--- src/rtl/preamble_sfd_tx.sv ---
// preamble_sfd_tx: GMII transmit framer.
//
// Accepts frame payload bytes (destination MAC through FCS) on a valid/ready
// stream and emits PREAMBLE_LEN bytes of 0x55, then the SFD (0xD5), then the
// payload on the GMII TX pins. It then enforces a minimum inter-frame gap of
// IFG_BYTES idle cycles before the next frame.
//
// If the source drops s_tvalid in the middle of a payload, that cycle
// becomes one byte of 0x00 with TX_ER set. The framer then flushes the rest
// of the source frame up to and including its tlast beat.
//
// Optional build macro MIN_FRAME_PAD_EN: pads short payloads with 0x00 bytes
// up to MIN_PAYLOAD bytes. The FCS is not recomputed.
//
// Ports:
//   mac_gmii_tx_clk  in   125 MHz TX byte clock
//   mac_gmii_tx_rst  in   asynchronous reset, active-high
//   s_tdata[7:0]     in   payload byte
//   s_tvalid         in   payload byte valid
//   s_tlast          in   last payload byte of the frame
//   s_tready         out  payload byte accepted this cycle (decoded from state)
//   mac_gmii_txd     out  GMII TX data (registered)
//   mac_gmii_tx_en   out  GMII TX enable (registered)
//   mac_gmii_tx_er   out  GMII TX error (registered)
//   tx_busy          out  framer is not idle
//   frame_done       out  pulse with the last payload (or pad) byte on the pins
//   underrun         out  pulse with the TX_ER byte on the pins
module preamble_sfd_tx #(
  parameter int unsigned PREAMBLE_LEN = 7,
  parameter int unsigned IFG_BYTES    = 12,
  parameter int unsigned MIN_PAYLOAD  = 60
) (
  input  logic       mac_gmii_tx_clk,
  input  logic       mac_gmii_tx_rst,
  input  logic [7:0] s_tdata,
  input  logic       s_tvalid,
  input  logic       s_tlast,
  output logic       s_tready,
  output logic [7:0] mac_gmii_txd,
  output logic       mac_gmii_tx_en,
  output logic       mac_gmii_tx_er,
  output logic       tx_busy,
  output logic       frame_done,
  output logic       underrun
);

  localparam int unsigned PreW = 4;
  localparam int unsigned IfgW = 8;
  localparam int unsigned CntW = 16;

  localparam logic [7:0]      PreByte = 8'h55;
  localparam logic [7:0]      SfdByte = 8'hD5;
  localparam logic [PreW:0]   PreLen  = 5'(PREAMBLE_LEN);
  localparam logic [IfgW-1:0] IfgLoad = 8'(IFG_BYTES);

  // Reject parameter values the counters cannot represent.
  if (PREAMBLE_LEN == 0 || PREAMBLE_LEN > 15 || IFG_BYTES == 0 ||
      IFG_BYTES > 255 || MIN_PAYLOAD > 65535) begin : g_param_check
    $error("preamble_sfd_tx: parameter out of range");
  end

  typedef enum logic [2:0] {
    S_IDLE,
    S_PRE,
    S_SFD,
    S_DATA,
    S_FLUSH
`ifdef MIN_FRAME_PAD_EN
    , S_PAD
`endif
  } state_t;

  state_t          state_q;
  logic [7:0]      txd_q;
  logic            tx_en_q;
  logic            tx_er_q;
  logic            done_q;
  logic            underrun_q;
  logic [IfgW-1:0] ifg_cnt_q;
  logic [PreW-1:0] pre_cnt_q;

`ifdef MIN_FRAME_PAD_EN
  localparam logic [CntW:0] MinPay = 17'(MIN_PAYLOAD);

  // Payload bytes sent so far, saturating, and the count after one more.
  logic [CntW-1:0] pay_cnt_q;
  logic [CntW:0]   pay_next_c;
  logic [CntW-1:0] pay_inc_c;

  assign pay_next_c = {1'b0, pay_cnt_q} + 17'd1;
  assign pay_inc_c  = (pay_cnt_q == {CntW{1'b1}}) ? pay_cnt_q : pay_next_c[CntW-1:0];
`endif

  // Ready is decoded from the state register, so it never depends on s_tvalid.
  assign s_tready       = (state_q == S_DATA) || (state_q == S_FLUSH);
  assign tx_busy        = (state_q != S_IDLE);
  assign mac_gmii_txd   = txd_q;
  assign mac_gmii_tx_en = tx_en_q;
  assign mac_gmii_tx_er = tx_er_q;
  assign frame_done     = done_q;
  assign underrun       = underrun_q;

  // Framer FSM. Each byte chosen here reaches the pins one cycle later.
  always_ff @(posedge mac_gmii_tx_clk or posedge mac_gmii_tx_rst) begin
    if (mac_gmii_tx_rst) begin
      state_q    <= S_IDLE;
      txd_q      <= 8'h00;
      tx_en_q    <= 1'b0;
      tx_er_q    <= 1'b0;
      done_q     <= 1'b0;
      underrun_q <= 1'b0;
      ifg_cnt_q  <= '0;
      pre_cnt_q  <= '0;
`ifdef MIN_FRAME_PAD_EN
      pay_cnt_q  <= '0;
`endif
    end else begin
      // Default is an idle byte with no pulses. The gap counter drains every cycle.
      txd_q      <= 8'h00;
      tx_en_q    <= 1'b0;
      tx_er_q    <= 1'b0;
      done_q     <= 1'b0;
      underrun_q <= 1'b0;
      if (ifg_cnt_q != '0) begin
        ifg_cnt_q <= ifg_cnt_q - 8'd1;
      end

      case (state_q)
        S_IDLE: begin
          if (s_tvalid && (ifg_cnt_q == '0)) begin
            txd_q     <= PreByte;
            tx_en_q   <= 1'b1;
            pre_cnt_q <= 4'd1;
`ifdef MIN_FRAME_PAD_EN
            pay_cnt_q <= '0;
`endif
            state_q   <= (PREAMBLE_LEN == 1) ? S_SFD : S_PRE;
          end
        end

        S_PRE: begin
          txd_q     <= PreByte;
          tx_en_q   <= 1'b1;
          pre_cnt_q <= pre_cnt_q + 4'd1;
          // Leave once this cycle's byte completes the preamble.
          if (({1'b0, pre_cnt_q} + 5'd1) == PreLen) begin
            state_q <= S_SFD;
          end
        end

        S_SFD: begin
          txd_q   <= SfdByte;
          tx_en_q <= 1'b1;
          state_q <= S_DATA;
        end

        S_DATA: begin
          if (s_tvalid) begin
            txd_q   <= s_tdata;
            tx_en_q <= 1'b1;
`ifdef MIN_FRAME_PAD_EN
            pay_cnt_q <= pay_inc_c;
`endif
            if (s_tlast) begin
`ifdef MIN_FRAME_PAD_EN
              if (pay_next_c < MinPay) begin
                state_q <= S_PAD;
              end else begin
                done_q    <= 1'b1;
                ifg_cnt_q <= IfgLoad;
                state_q   <= S_IDLE;
              end
`else
              done_q    <= 1'b1;
              ifg_cnt_q <= IfgLoad;
              state_q   <= S_IDLE;
`endif
            end
          end else begin
            // Underrun: corrupt the frame on the wire and flush the rest.
            txd_q      <= 8'h00;
            tx_en_q    <= 1'b1;
            tx_er_q    <= 1'b1;
            underrun_q <= 1'b1;
            ifg_cnt_q  <= IfgLoad;
            state_q    <= S_FLUSH;
          end
        end

        S_FLUSH: begin
          // Discard beats until the tlast of the broken frame. The gap runs meanwhile.
          if (s_tvalid && s_tlast) begin
            state_q <= S_IDLE;
          end
        end

`ifdef MIN_FRAME_PAD_EN
        S_PAD: begin
          txd_q     <= 8'h00;
          tx_en_q   <= 1'b1;
          pay_cnt_q <= pay_inc_c;
          if (pay_next_c >= MinPay) begin
            done_q    <= 1'b1;
            ifg_cnt_q <= IfgLoad;
            state_q   <= S_IDLE;
          end
        end
`endif

        default: begin
          state_q <= S_IDLE;
        end
      endcase
    end
  end

endmodule

--- config.mk ---
export PLATFORM = ihp-sg13g2
export DESIGN_NAME = preamble_sfd_tx
export DESIGN_NICKNAME = d
export VERILOG_FILES = /design/src/rtl/preamble_sfd_tx.sv
export SDC_FILE = /design/constraint.sdc
export NUM_CORES = 1
export LEC_CHECK = 0
export BUFFER_PORTS_ARGS = -buffer_cell sg13g2_buf_2
export CAP_MARGIN = 20
export CELL_PAD_IN_SITES_DETAIL_PLACEMENT = 1
export CELL_PAD_IN_SITES_GLOBAL_PLACEMENT = 1
export CORE_MARGIN = 20
export CORE_UTILIZATION = 45
export CTS_CLUSTER_SIZE = 7
export DETAILED_ROUTE_END_ITERATION = 10
export PLACE_DENSITY_LB_ADDON = 0.1
export SKIP_LAST_GASP = 1
export SLEW_MARGIN = 0
export SYNTH_ARGS = -nofsm -noshare
export SYNTH_HDL_FRONTEND = slang
export SYNTH_SLANG_ARGS = --single-unit
--- constraint.sdc ---
create_clock -name mac_gmii_tx_clk -period 2.3 [get_ports mac_gmii_tx_clk]
set_input_delay 0.23 -clock mac_gmii_tx_clk [delete_from_list [all_inputs] [get_ports mac_gmii_tx_clk]]
set_output_delay 0.23 -clock mac_gmii_tx_clk [all_outputs]
set_load 0.02 [all_outputs]
Word-level counts from Yosys, hierarchy flattened
Index checks and enable logic that the tools add are counted.
{"block": "totals", "reg_bits": 26, "in_bits": 12, "output_inout_bits": 14}
{"block": "op_classes", "muxes": 22, "add_sub_neg": 3, "eq_ne": 9, "reduce_logical": 11}
{"cell": "$mux W8", "n": 5}
{"cell": "$pmux W8 S4", "n": 1}
{"cell": "$mux W3", "n": 5}
{"cell": "$pmux W3 S5", "n": 1}
{"cell": "$logic_not A8 Y1", "n": 1}
{"cell": "$pmux W4 S2", "n": 1}
{"cell": "$reduce_bool A8 Y1", "n": 1}
{"cell": "$sub A8 B1 Y8 const B", "n": 1}
{"cell": "$mux W7", "n": 1}
{"cell": "$eq A3 B2 Y1 const B", "n": 2}
{"cell": "$mux W1", "n": 6}
{"cell": "$add A4 B1 Y5 const B", "n": 1}
{"cell": "$eq A5 B3 Y1 const B", "n": 1}
{"cell": "$add A4 B1 Y4 const B", "n": 1}
{"cell": "$mux W4", "n": 1}
{"cell": "$ne A2 B2 Y1 const B", "n": 2}
{"cell": "$reduce_and A4 Y1", "n": 1}
{"cell": "$eq A3 B1 Y1 const B", "n": 1}
{"cell": "$eq A3 B3 Y1 const B", "n": 1}
{"cell": "$logic_not A3 Y1", "n": 1}
{"cell": "$ne A3 B3 Y1 const B", "n": 1}
{"cell": "$reduce_bool A3 Y1", "n": 1}
{"cell": "$reduce_or A3 Y1", "n": 1}
{"cell": "$logic_and A1 B1 Y1", "n": 2}
{"cell": "other kinds (5)", "n": 5}

Depth between registers and ports, before layout
Gate-level depths: netlist of the first run.
{"block": "depth", "word_depth": 5, "depth_mapped": 5, "ltp_nobuf": 4}

Worst setup path after synthesis of the first run
No wires, ideal clock.
{"block": "synth_timing", "path_type": "reg-to-reg", "from": "reg ifg_cnt_q[0]", "to": "reg pre_cnt_q[1]", "stages_incl_launch_ff": 5, "required_ns": 2.177, "path_slack_ns": 1.352, "t_arrival_ns": 0.826, "path_buffers": 0, "setup_ns": 0.123, "cell_sequence": "dfrbpq_1 > nor4_2 > nand4_1 > a21oi_1 > o21ai_1"}
{"block": "synth_between", "elab_chain_len": 4}
{"item": "from (decl)", "line_no": "79", "text": "logic [IfgW-1:0] ifg_cnt_q;"}
{"item": "from (signal assigned)", "line_no": "125", "text": "ifg_cnt_q <= ifg_cnt_q - 8'd1;"}
{"item": "from (signal assigned)", "line_no": "175", "text": "ifg_cnt_q <= IfgLoad;"}
{"item": "from (signal assigned)", "line_no": "185", "text": "ifg_cnt_q <= IfgLoad;"}
{"item": "$logic_not A8 Y1", "line_no": "130", "text": "if (s_tvalid && (ifg_cnt_q == '0)) begin"}
{"item": "$logic_and A1 B1 Y1", "line_no": "130"}
{"item": "$ne A2 B2 Y1 (no source line)"}
{"item": "$reduce_and A2 Y1 (no source line)"}
{"item": "to (signal assigned)", "line_no": "144", "text": "pre_cnt_q <= pre_cnt_q + 4'd1;"}
{"item": "to (decl)", "line_no": "80", "text": "logic [PreW-1:0] pre_cnt_q;"}
No other way between the ends.
A chain may end at the register's enable or synchronous reset.

Worst setup path after layout of the first run
{"block": "layout_timing", "from": "reg state_q[0]", "to": "out s_tready"}
{"block": "layout_between", "elab_chain_len": 2}
{"item": "from (decl)", "line_no": "73", "text": "state_t state_q;"}
{"item": "from (signal assigned)", "line_no": "137", "text": "state_q <= (PREAMBLE_LEN == 1) ? S_SFD : S_PRE;"}
{"item": "$eq A3 B2 Y1 / $eq A3 B3 Y1 (equally long branches)", "line_no": "95", "text": "assign s_tready = (state_q == S_DATA) || (state_q == S_FLUSH);"}
{"item": "$logic_or A1 B1 Y1 *", "line_no": "95"}
{"item": "to (decl)", "line_no": "38", "text": "output logic s_tready,"}
Mark *: on every way between the ends. The rest lies on a longest branch, timed or not.

==> results.md, run 1 <==
Run status:
- The flow ran to the end, and the final reports show no timing, DRC or antenna violations.

Yosys:
- The sequential cell area fraction in the yosys report is 61.2%.
- The synthesized area per cell is 17.8 sq um.
- The register bit count reported by yosys is 26.
- When the netlist entered floorplanning its net count stood at around 130.
- The most used standard cell by instance count after synthesis is sg13g2_dfrbpq_1.
- The cell area after synthesis is about 2100 sq um.
- Counting instances in the post-synthesis netlist gives the leading cell types as sg13g2_dfrbpq_1, sg13g2_nor2_1, sg13g2_o21ai_1, sg13g2_a21oi_1, sg13g2_inv_1.
- The proportion of netlist area held by the largest area contributor is between 60% and 70%.
- The count of distinct cell types in the synthesized netlist is 24.
- The primary flip-flop cell chosen by synthesis mapping is sg13g2_dfrbpq_1.
- Ranked by total cell area, the synthesized netlist is headed by sg13g2_dfrbpq_1, sg13g2_o21ai_1, sg13g2_a21oi_1.
- The count of synthesis-stage warnings from yosys is 1.
- After technology mapping, the gate count stands at 117.
- The cell taking the most area after synthesis is sg13g2_dfrbpq_1.

Worst setup path:
- The endpoint kind of the worst setup timing path is an output pin.
- The startpoint class of the critical path is a flop.
- Walking the worst path, the cells encountered are buf_1 > nor2_1 > nand2_1 > nand2_1 > buf_2.
- The library cell appearing most often on the critical path is sg13g2_nand2_1.
- The slowest stage of the critical path is the sg13g2_dfrbpq_1 cell.
- For the worst setup path, the data required time is 2.07 ns.
- The startpoint-to-endpoint class of the critical path is flop to output pin.
- Along the worst path, the maximum fanout reaches 8.
- For this run, the slowest stage of the critical path takes 0.19 ns.
- For the worst setup path, the data arrival time is between 0.9 and 1 ns.

STA:
- The final cycle utilization of the critical path is 52.3%.
- The clock period minus worst slack is around 1.2 ns.
- Based on the critical path, the design can be clocked at up to 0.831 GHz.
- The max-fanout violation count is 0.
- Setup total negative slack on the finished layout was measured at 0 ns.
- The slew at the pin closest to its max-slew limit is 0.249 ns.
- The count of endpoints failing setup in the final report is 0.
- The worst relative slew slack is 90.1%.
- The final-report max-slew violation count was 0.
- The setup skew after layout is around 0.011 ns.
- The worst path meets setup with ~1.1 ns of slack.
- Setup repair after global routing left no endpoint under its margin.
- The number of hold-slack violations in the final timing report was 0.

Power:
- Power comes to about 1.4 mW.
- VDD sags by at most roughly 0.0022 V.
- The power per standard cell area is 607 nW/um^2.
- The leakage power is about 120 nW.

Finish:
- The signed area change from the synthesized netlist to the final layout is 13.8%.
- The filler cell count is 300.
- The net total in the final layout is 162.
- Measured on the finished design, the core utilization comes to 54.5%.
- The proportion of layout cells with a drive suffix above 1 is 21.3%.
- The number of antenna repair diodes is 0.

Die:
- The die footprint is 11700 sq um.
- From bottom edge to top edge, the die measures 108 um.
- 26 I/O pins were placed.
- The initial utilization of the core area, before any placement, comes to 47.9%.
- The design received a total of 0 well taps at floorplan.
- After floorplanning, the core was divided into 17 placement rows.
- The die boundary width is between 100 and 150 um.
- In this run the standard cell core region covers 4350 sq um.

Global routing:
- Entering global routing, the biggest net connects 9 pins.
- Across every metal layer, demand over resource in global routing totals 4.90%.
- The global-route wire length before repair is approximately 6300 um.
- The via count of the first global-routing pass is 939.
- The overall overflow remaining after global route is 0.
- The initial antenna violation count came to 0.

Clock tree:
- The total number of clock tree sinks is 26.
- The clock tree synthesis step divided the H-tree into 2 levels.
- The tree is rooted in a sg13g2_buf_2.
- Clock-pin slew was measured on the worst setup and hold paths at 0.07 ns.
- No sink is reached through more buffers than the 2 on the longest clock path.
- The CTS tree is built.
- The number of buffers added for setup after CTS is 0.
- The post-cts gate resize count is 0.
- The clock reaches the later pin of the worst-skew pair after 0.20 ns.
- The number of buffers added by the clock tree synthesis step is 5.
- The number of hold buffers added after CTS is 0.

Drt:
- Detailed routing inserted a total of a little under 900 vias.
- The detailed-route wire length per cell is around 26 um.
- The number of remaining DRC errors is 0.
- After the first detailed-routing iteration, the DRC count stood at 46.
- The routed length on Metal2 is about 2200 um.
- The total wire length after detailed routing is 3840 um.
- Summed over all nets, wire length on Metal3 after detailed routing comes to between 1500 and 2000 um.
- Summed over all nets, wire length on Metal4 after detailed routing comes to between 50 and 60 um.
- The final antenna-violating net count is 0.
- The ratio of routed vias to standard cells is just under 6.
- The total iterations of the first detailed-routing run is 3.

Placed design:
- The global placer's final weighted congestion is 0.523.
- During placement, the flow inserted port buffers numbering 25.
- The half-perimeter wire length after detailed placement is 3070 um.
- At the placement stage, the worst setup path has a slack of about 1.2 ns.

Run:
- Across the run, the number of max-cap violations was 0.

Hold path:
- The path category of the worst min-delay check is input pin to flop.
## cells in the final DEF (no fill, tap or decap)
master,n
sg13g2_nand3_1,1
sg13g2_inv_1,12
sg13g2_a21oi_1,10
sg13g2_a21o_1,2
sg13g2_o21ai_1,11
sg13g2_buf_1,5
sg13g2_nand2b_1,6
sg13g2_a21oi_2,1
sg13g2_nor4_2,1
sg13g2_and2_1,7
sg13g2_nor2_1,11
sg13g2_nor4_1,1
sg13g2_nand3b_1,1
sg13g2_nor3_1,6
sg13g2_xor2_1,2
sg13g2_nand4_1,1
sg13g2_dfrbpq_1,26
sg13g2_a22oi_1,1
sg13g2_nor2b_1,5
sg13g2_buf_2,30
sg13g2_and3_1,1
sg13g2_nand2_1,6
sg13g2_or2_1,2
sg13g2_xnor2_1,1
## stage by stage
| stage | area, sq um | hold WS [ns] | cells |
|---|---|---|---|
| after detailed placement | 2310 | 0.310 | 143 |
| after floorplan | 2080 | 0.283 | 117 |
| after global placement | 2310 | 0.298 | 143 |
| after CTS | 2370 | 0.168 | 150 |
| after global routing | 2370 | 0.150 | 150 |
| final | 2370 | 0.177 | 150 |
## state kept, by name (all words and copies together), names as in the netlist
name	flops
mac_gmii_txd	8
frame_done	1
pre_cnt_q	4
state_q	3
ifg_cnt_q	8
underrun	1
mac_gmii_tx_en	1
## report_power, final
part	switching, mW	internal (mW)
Combinational	0.219	0.172
Clock	0.0912	0.0464
Sequential	0.0740	0.835
## metal layers
layer / vias up / track usage (%) / share of wire [%]
Metal3: 8 / 7.05 / 41
Metal5: - / 0 / 0
Metal1: 469 / - / -
Metal2: 390 / 13.4 / 58
Metal4: 0 / 0 / 1.4
## worst paths after layout
kind                                              from                         to  slack, ns  cells after the start
worst min register to register  ifg_cnt_q[7]$_DFF_PP0_     ifg_cnt_q[7]$_DFF_PP0_       0.33                      1
worst max-delay path            state_q[0]$_DFFE_PP0P_                   s_tready       1.10                      5
max in group asynchronous              mac_gmii_tx_rst  mac_gmii_txd[2]$_DFF_PP0_       1.45                      4
min in group asynchronous              mac_gmii_tx_rst         underrun$_DFF_PP0_       0.34                      2
worst min-delay path                        s_tdata[5]  mac_gmii_txd[5]$_DFF_PP0_       0.18                      2
worst max register to register  ifg_cnt_q[0]$_DFF_PP0_  mac_gmii_txd[0]$_DFF_PP0_       1.17                      4
## logic make-up after synthesis
group,after synthesis,share of synthesized area [%]
compound gates,25,11.6
xor+xnor,3,2.09
buf+inv,14,4.18
flops,26,61.2
simple gates,49,21.0
## cell type report
cell class	count	area, sq um	area share [%]
Clock inverter	2	10.9	0.459
Sequential cell	26	1270	53.8
Inverter	10	54.4	2.30
Clock buffer	5	45.4	1.91
Multi-Input combinational cell	77	722	30.5
Timing Repair Buffer	30	263	11.1
## worst max-delay path, delay by kind of cell (launching register included)
kind / cells / cell delay (ns)
AND/OR/NAND/NOR: 3 / 0.32
buffers and inverters: 2 / 0.24
flip-flops: 1 / 0.19
No activity file was read; power rests on OpenSTA's default activity.
==> inputs of run 2 (changes only) <==
Settings changed: CORE_UTILIZATION 45 to 42.
Clock period 2.3 ns to 1.15 ns, I/O delays scaled along.
==> run 2 against run 1 <==
Cell count rose by 4.7%. Routed wire length rose by 0.49%. Clock-buffer cell count did not move. Worst hold slack got worse by 0.11 ns. Final area rose by 3.7%. Sequential share of layout area fell by 1.9 points. Highest routed layer unchanged. Critical path type is now flop to flop. Largest power group unchanged. Sequential power rose by 100%.
==> results.md, run 2 (synthesized netlist as in run 1, its figures left out) <==
Global routing:
- The initial antenna violation count came to 0 (unchanged).
- The via count of the first global-routing pass is 924 (-1.6%).
- The overall overflow remaining after global route is 0 (unchanged).
- The global-route wire length before repair is 5960 um (-5.4%).
- The pin count of the biggest net entering global routing came to 8 (-1).
- The all-layer global routing usage is 4.53% (-0.38 points).

Clock tree:
- The H-tree depth came to 2 (unchanged).
- The number of buffers added by the clock tree synthesis step is 5 (unchanged).
- TritonCTS built the clock tree.
- The clock-pin slew reported for the worst setup and hold paths after clock tree synthesis is 0.05 ns (-0.02 ns).
- The maximum count of clock buffers along a single path is 2 (unchanged).
- The number of hold buffers added after CTS is 0 (unchanged).
- The clock latency reported for the late side of the worst-skew pair is 0.19 ns (about the same).
- The number of buffers added for setup after CTS is 0 (unchanged).
- The total number of clock tree sinks is 26 (unchanged).
- In this run the clock root is driven by a sg13g2_buf_4.
- The post-cts gate resize count is 0 (unchanged).

Finish:
- The count of non-filler cells in the finished layout is 157 (+4.7%).
- In the layout the commonest cells are sg13g2_dfrbpq_1, sg13g2_buf_2, sg13g2_inv_1.
- The signed area change from the synthesized netlist to the final layout is 17.9%.
- The final core utilization is 54.6% (+0.068 points).
- The final cell area excluding filler cells is 2460 sq um (+3.7%).
- The filler cell count is 314 (+4.7%).
- The proportion of layout cells with a drive suffix above 1 came to 21.7% (+0.32 points).
- The number of antenna repair diodes is 0 (unchanged).
- The net total in the final layout is 169 (+4.3%).

Die:
- The area inside the core boundary is 4500 sq um (+3.5%).
- The initial cell density of the core is 46.3% (-1.6 points).
- The die boundary width came to 110 um (+2.2%).
- The y dimension of the die is 110 um (+2.2%).
- The die footprint was 12200 sq um (+4.5%).
- The number of core rows is 17 (unchanged).
- The total number of tap cells is 0 (unchanged).
- The number of primary I/O pins was 26 (unchanged).

STA:
- The worst slack on hold paths is 0.0685 ns (-0.108 ns).
- The count of endpoints failing setup in the final report is 0 (unchanged).
- The setup skew after layout was 0.00559 ns (-0.00503 ns).
- The final-report max-slew violation count is 0 (unchanged).
- Counting I/O delays and the setup requirement, the final critical path takes 1.03 ns.
- The max-fanout violation count is 0 (unchanged).
- Based on the critical path, the design can be clocked at up to 0.975 GHz.
- The number of hold-slack violations in the final timing report came to 0 (unchanged).
- Dividing the final minimum period by the clock period gives 89.1%.
- The worst setup margin is 0.125 ns (-0.972 ns).
- The slew at the pin closest to its max-slew limit came to 0.213 ns (-0.0359 ns).
- The worst relative slew slack was 91.5% (+1.4 points).

Drt:
- The initial detailed-routing violation count is 46 (unchanged).
- The total iterations of the first detailed-routing run is 2 (-1).
- The detailed-route wire length per cell is 24.6 um (-4.0%).
- The Metal4 routed wirelength was 25 um (-52%).
- The via count is 884 (+2.0%).
- The routed length on Metal2 came to 2330 um (+5.1%).
- The routed length on Metal3 was 1500 um (-4.3%).
- The total wire length after detailed routing is 3860 um (+0.49%).
- The number of remaining DRC errors is 0 (unchanged).
- The ratio of routed vias to standard cells is 5.63 (-2.6%).
- The final antenna-violating net count is 0 (unchanged).

Placed design:
- The pre-CTS setup slack is 0.0525 ns (-1.13 ns).
- The number of buffer cells added on primary ports came to 25 (unchanged).
- The global placer's final weighted congestion was 0.491 (-6.0%).
- The cell total after placement came to 148 (+3.5%).
- The post-detailed-placement cell area is 2350 sq um (+1.6%).
- The half-perimeter wire length after detailed placement was 2970 um (-3.1%).

Power:
- The worst-case vdd ir drop is 0.00690 V (+220%).
- The leakage power is 124 nW (+3.5%).
- The power per standard cell area came to 1220 nW/um^2 (+100%).

Worst setup path:
- The worst-path maximum fanout is 5 (-3).
- The required time of the critical path came to 1.23 ns (-0.84 ns).
- The startpoint of the most critical setup path is ifg_cnt_q[1]$_DFF_PP0_.
- The critical path is of the flop to flop type.
- The startpoint class of the critical path is a flop.
- The arrival time at the worst endpoint is 1.10 ns (+0.13 ns).
- STA classifies the critical path endpoint as a flop.
- The beginning of the worst register-to-register path is ifg_cnt_q[1]$_DFF_PP0_.

Run status:
- The run finished with clean final reports.

Hold path:
- The worst hold path begins at s_tdata[5].
- The path category of the worst min-delay check is input pin to flop.

Run:
- The max capacitance violation total was 0 (unchanged).
==> run 2: report_power, final <==
group          switching, mW  internal [mW]
Sequential             0.151           1.68
Combinational          0.443          0.362
Clock                  0.190          0.166
==> run 2: path summary, 6_finish.rpt <==
kind	cells past startpoint	endpoint	slack [ns]
worst max-delay path	6	ifg_cnt_q[4]$_DFF_PP0_	0.12
worst min-delay path	2	mac_gmii_txd[5]$_DFF_PP0_	0.07
worst max register to register	6	ifg_cnt_q[4]$_DFF_PP0_	0.12
worst min register to register	2	ifg_cnt_q[6]$_DFF_PP0_	0.32
max in group asynchronous	3	ifg_cnt_q[6]$_DFF_PP0_	0.65
min in group asynchronous	2	state_q[1]$_DFFE_PP0P_	0.24
==> run 2: area by class of cell <==
cell class                 count  area, sq um  share of cell area (%)
multi-input combinational     77          722                    29.4
clock inverter                 2         10.9                   0.443
clock buffer                   5         72.6                    2.95
inverter                      10         54.4                    2.22
timing repair buffer          37          323                    13.1
sequential                    26         1270                    51.8
==> run 2: stage by stage <==
step / TNS [ns] / power (mW)
after CTS: 0 / 3.01
after global routing: -0.0652 / 3.16
after global placement: 0 / 2.61
after floorplan: 0 / 2.37
final: 0 / 2.99
after detailed placement: 0 / 2.65
==> run 2: worst max-delay path: stages, from the launching register on <==
cell and delay [ns]:
sg13g2_dfrbpq_1 0.22, sg13g2_nor4_2 0.19, sg13g2_buf_1 0.14, sg13g2_nand2_1 0.08, sg13g2_o21ai_1 0.12, sg13g2_buf_2 0.12
sg13g2_a21oi_1 0.04
==> run 2: routing by layer <==
| layer | part of all wire [%] | vias to the layer above | track usage, % |
|---|---|---|---|
| Metal2 | 60 | 391 | 12.6 |
| Metal3 | 39 | 4 | 6.35 |
| Metal1 | - | 489 | - |
| Metal4 | 0.65 | 0 | 0 |
| Metal5 | 0 | - | 0 |
==> inputs of run 3 (changes only) <==
Clock period 1.15 ns to 1.1 ns, I/O delays scaled along.
==> run 3 against run 2 <==
Combinational power up 7.5%. Final area up 1.0%. Routed wire length down 2.3%. Flip-flop and latch count unchanged. Global-route usage down 0.13 points. Non-clock buffer count up 3. Register-to-register slack about the same. Via count down 1.0%. Sequential share of layout area down 0.53 points. Cell count up 1.9%. Critical path type is now flop to output pin.
==> results.md, run 3 (synthesized netlist as in run 1, its figures left out) <==
STA:
- The setup TNS is 0 ns (unchanged).
- The final cycle utilization of the critical path is about 92%.
- The final-report max-slew violation count came to 0 (unchanged).
- The max-fanout violation count is 0 (unchanged).
- Derived from the worst setup path, the maximum achievable clock frequency is 0.985 GHz.
- The count of endpoints failing setup in the final report is 0 (unchanged).
- The slew at the pin closest to its max-slew limit is 0.192 ns (-0.0209 ns).
- The number of hold-slack violations in the final timing report is 0 (unchanged).
- The clock period minus worst slack is 1.01 ns.
- Setup repair after global routing left no endpoint under its margin.
- The worst relative slew slack is 92.3% (+0.83 points).
- The setup skew after layout was 0.00247 ns (-0.00312 ns).

Drt:
- The total iterations of the first detailed-routing run is 2 (unchanged).
- The number of remaining DRC errors is 0 (unchanged).
- The detailed-route wire length per cell is 23.6 um (-4.1%).
- The initial detailed-routing violation count came to 49 (+6.5%).
- The total wire length after detailed routing is 3770 um (-2.3%).
- The ratio of routed vias to standard cells was 5.47 (-2.9%).
- The final antenna-violating net count is 0 (unchanged).
- The via count is 875 (-1.0%).

Finish:
- The proportion of layout cells with a drive suffix above 1 is 21.9% (+0.22 points).
- The number of antenna repair diodes is 0 (unchanged).
- The net total in the final layout is 172 (+1.8%).
- In the layout the commonest cells are sg13g2_dfrbpq_1, sg13g2_buf_2, sg13g2_buf_1.
- The signed area change from the synthesized netlist to the final layout is 19.2%.
- The filler cell count is 306 (-2.5%).

Hold path:
- The path category of the worst min-delay check is input pin to flop.
- The number of instances on the worst hold path is 2 (unchanged).
- For hold timing, the worst endpoint is mac_gmii_txd[5]$_DFF_PP0_.
- The startpoint of the worst hold path is s_tdata[5].

Worst setup path:
- The cell family with the largest share of critical-path delay is simple AND/OR/NAND/NOR gates.
- The required time of the critical path is 0.99 ns (-0.24 ns).
- The internal reg-to-reg setup slack was 0.12 ns (about the same).
- In this run the critical register-to-register path is captured at ifg_cnt_q[4]$_DFF_PP0_.
- The startpoint-to-endpoint class of the critical path is flop to output pin.
- The biggest cell delay along the critical path is 0.20 ns (-0.02 ns).
- The largest individual stage delay along the critical path comes from the cell sg13g2_dfrbpq_1.
- The worst setup path is launched from a flop.
- The library cell appearing most often on the critical path is sg13g2_nand2_1.
- Traced cell by cell, the critical path runs through buf_1 > nor2_2 > nand2_1 > nand2_1 > buf_2.
- The worst-path maximum fanout came to 6 (+1).
- The arrival time at the worst endpoint was 0.90 ns (-0.20 ns).
- The worst setup path is captured at an output pin.
- The buffering stage count on the worst path with inverters included came to 2 (unchanged).
- The beginning of the worst register-to-register path is ifg_cnt_q[2]$_DFF_PP0_.
- The length in cells of the worst reg-to-reg path is 6 (unchanged).

Die:
- The die boundary width is 110 um (unchanged).
- The number of primary I/O pins was 26 (unchanged).
- The y dimension of the die is 110 um (unchanged).
- The die footprint came to 12200 sq um (unchanged).
- The number of core rows is 17 (unchanged).
- The initial cell density of the core came to 46.3% (unchanged).
- The area inside the core boundary is 4500 sq um (unchanged).
- The total number of tap cells was 0 (unchanged).

Clock tree:
- TritonCTS built the clock tree.
- The number of buffers added by the clock tree synthesis step is 5 (unchanged).
- The maximum count of clock buffers along a single path came to 2 (unchanged).
- The total number of clock tree sinks is 26 (unchanged).
- The clock latency reported for the late side of the worst-skew pair is 0.19 ns (about the same).
- The clock-pin slew reported for the worst setup and hold paths after clock tree synthesis is 0.05 ns (about the same).
- The H-tree depth is 2 (unchanged).
- The number of buffers added for setup after CTS was 0 (unchanged).
- The root buffer cell is sg13g2_buf_4.

Global routing:
- The via count of the first global-routing pass came to 950 (+2.8%).
- The initial antenna violation count was 0 (unchanged).
- The overall overflow remaining after global route was 0 (unchanged).
- The global-route wire length before repair is 5960 um (unchanged).
- The all-layer global routing usage is 4.40% (-0.13 points).
- The pin count of the biggest net entering global routing is 9 (+1).

Run status:
- The run finished with clean final reports.

Power:
- The final total power is 3.14 mW (+4.9%).
- The leakage power came to 123 nW (-1.0%).
- The power per standard cell area is 1260 nW/um^2 (+3.8%).
- The worst-case vdd ir drop is 0.0111 V (+61%).

Placed design:
- The global placer's final weighted congestion is 0.494 (+0.61%).
- The number of buffer cells added on primary ports is 25 (unchanged).
- The half-perimeter wire length after detailed placement came to 3010 um (+1.3%).

Run:
- The max capacitance violation total was 0 (unchanged).
==> run 3: cell types whose count changed in the layout (fill, tap and decap cells not counted) <==
cell / delta
sg13g2_nor2_2: +1
sg13g2_nor3_1: -1
sg13g2_buf_4: -1
sg13g2_buf_1: +4
sg13g2_nor2_1: -1
sg13g2_nor3_2: +1
==> run 3: repair_timing <==
item                                    in CTS  in global routing
resized for setup                            0                  2
endpoints found under the setup margin       0                  2
hold buffers                                 0                  0
==> run 3: how the worst max path moves through the flow <==
stage,startpoint,endpoint,slack [ns],cells past startpoint
floorplan,ifg_cnt_q[0]$_DFF_PP0_,pre_cnt_q[1]$_DFFE_PP0P_,0.15,4
global placement,ifg_cnt_q[1]$_DFF_PP0_,mac_gmii_txd[0]$_DFF_PP0_,0.14,5
detailed placement,ifg_cnt_q[0]$_DFF_PP0_,mac_gmii_txd[2]$_DFF_PP0_,0.12,5
CTS,state_q[0]$_DFFE_PP0P_,s_tready,0.01,5
global route,state_q[0]$_DFFE_PP0P_,s_tready,0.003,5
finish,state_q[0]$_DFFE_PP0P_,s_tready,0.09,5
==> run 3: power by group <==
group          total [mW]  switching (mW)  internal, mW
Sequential           1.91           0.149          1.76
Clock               0.368           0.195         0.173
Combinational       0.865           0.476         0.389
==> run 3: area by class of cell <==
class / instances / area, sq um / share of cell area [%]
inverters: 10 / 54.4 / 2.19
flip-flops and latches: 26 / 1270 / 51.3
clock inverters: 2 / 10.9 / 0.439
clock buffers: 5 / 72.6 / 2.92
repair buffers: 40 / 337 / 13.6
multi-input cells: 77 / 733 / 29.5
==> run 3: metrics by stage <==
step	util, %	cells	cell area (sq um)	worst slack [ns]	hold WS [ns]
after floorplan	-	117	2080	0.152	0.197
after global placement	53.0	153	2390	0.140	0.261
after detailed placement	53.0	153	2390	0.116	0.263
after CTS	54.9	160	2470	0.0104	0.0546
after global routing	55.1	160	2480	0.00260	0.0486
final	55.1	160	2480	0.0852	0.0620
==> run 3: metal layers <==
layer	vias to the layer above	wire length, um	part of all wire (%)	GRT usage, %
Metal3	7	1590	42	6.68
Metal1	491	-	-	-
Metal4	0	25	0.66	0
Metal2	377	2160	57	11.5
Metal5	-	0	0	0
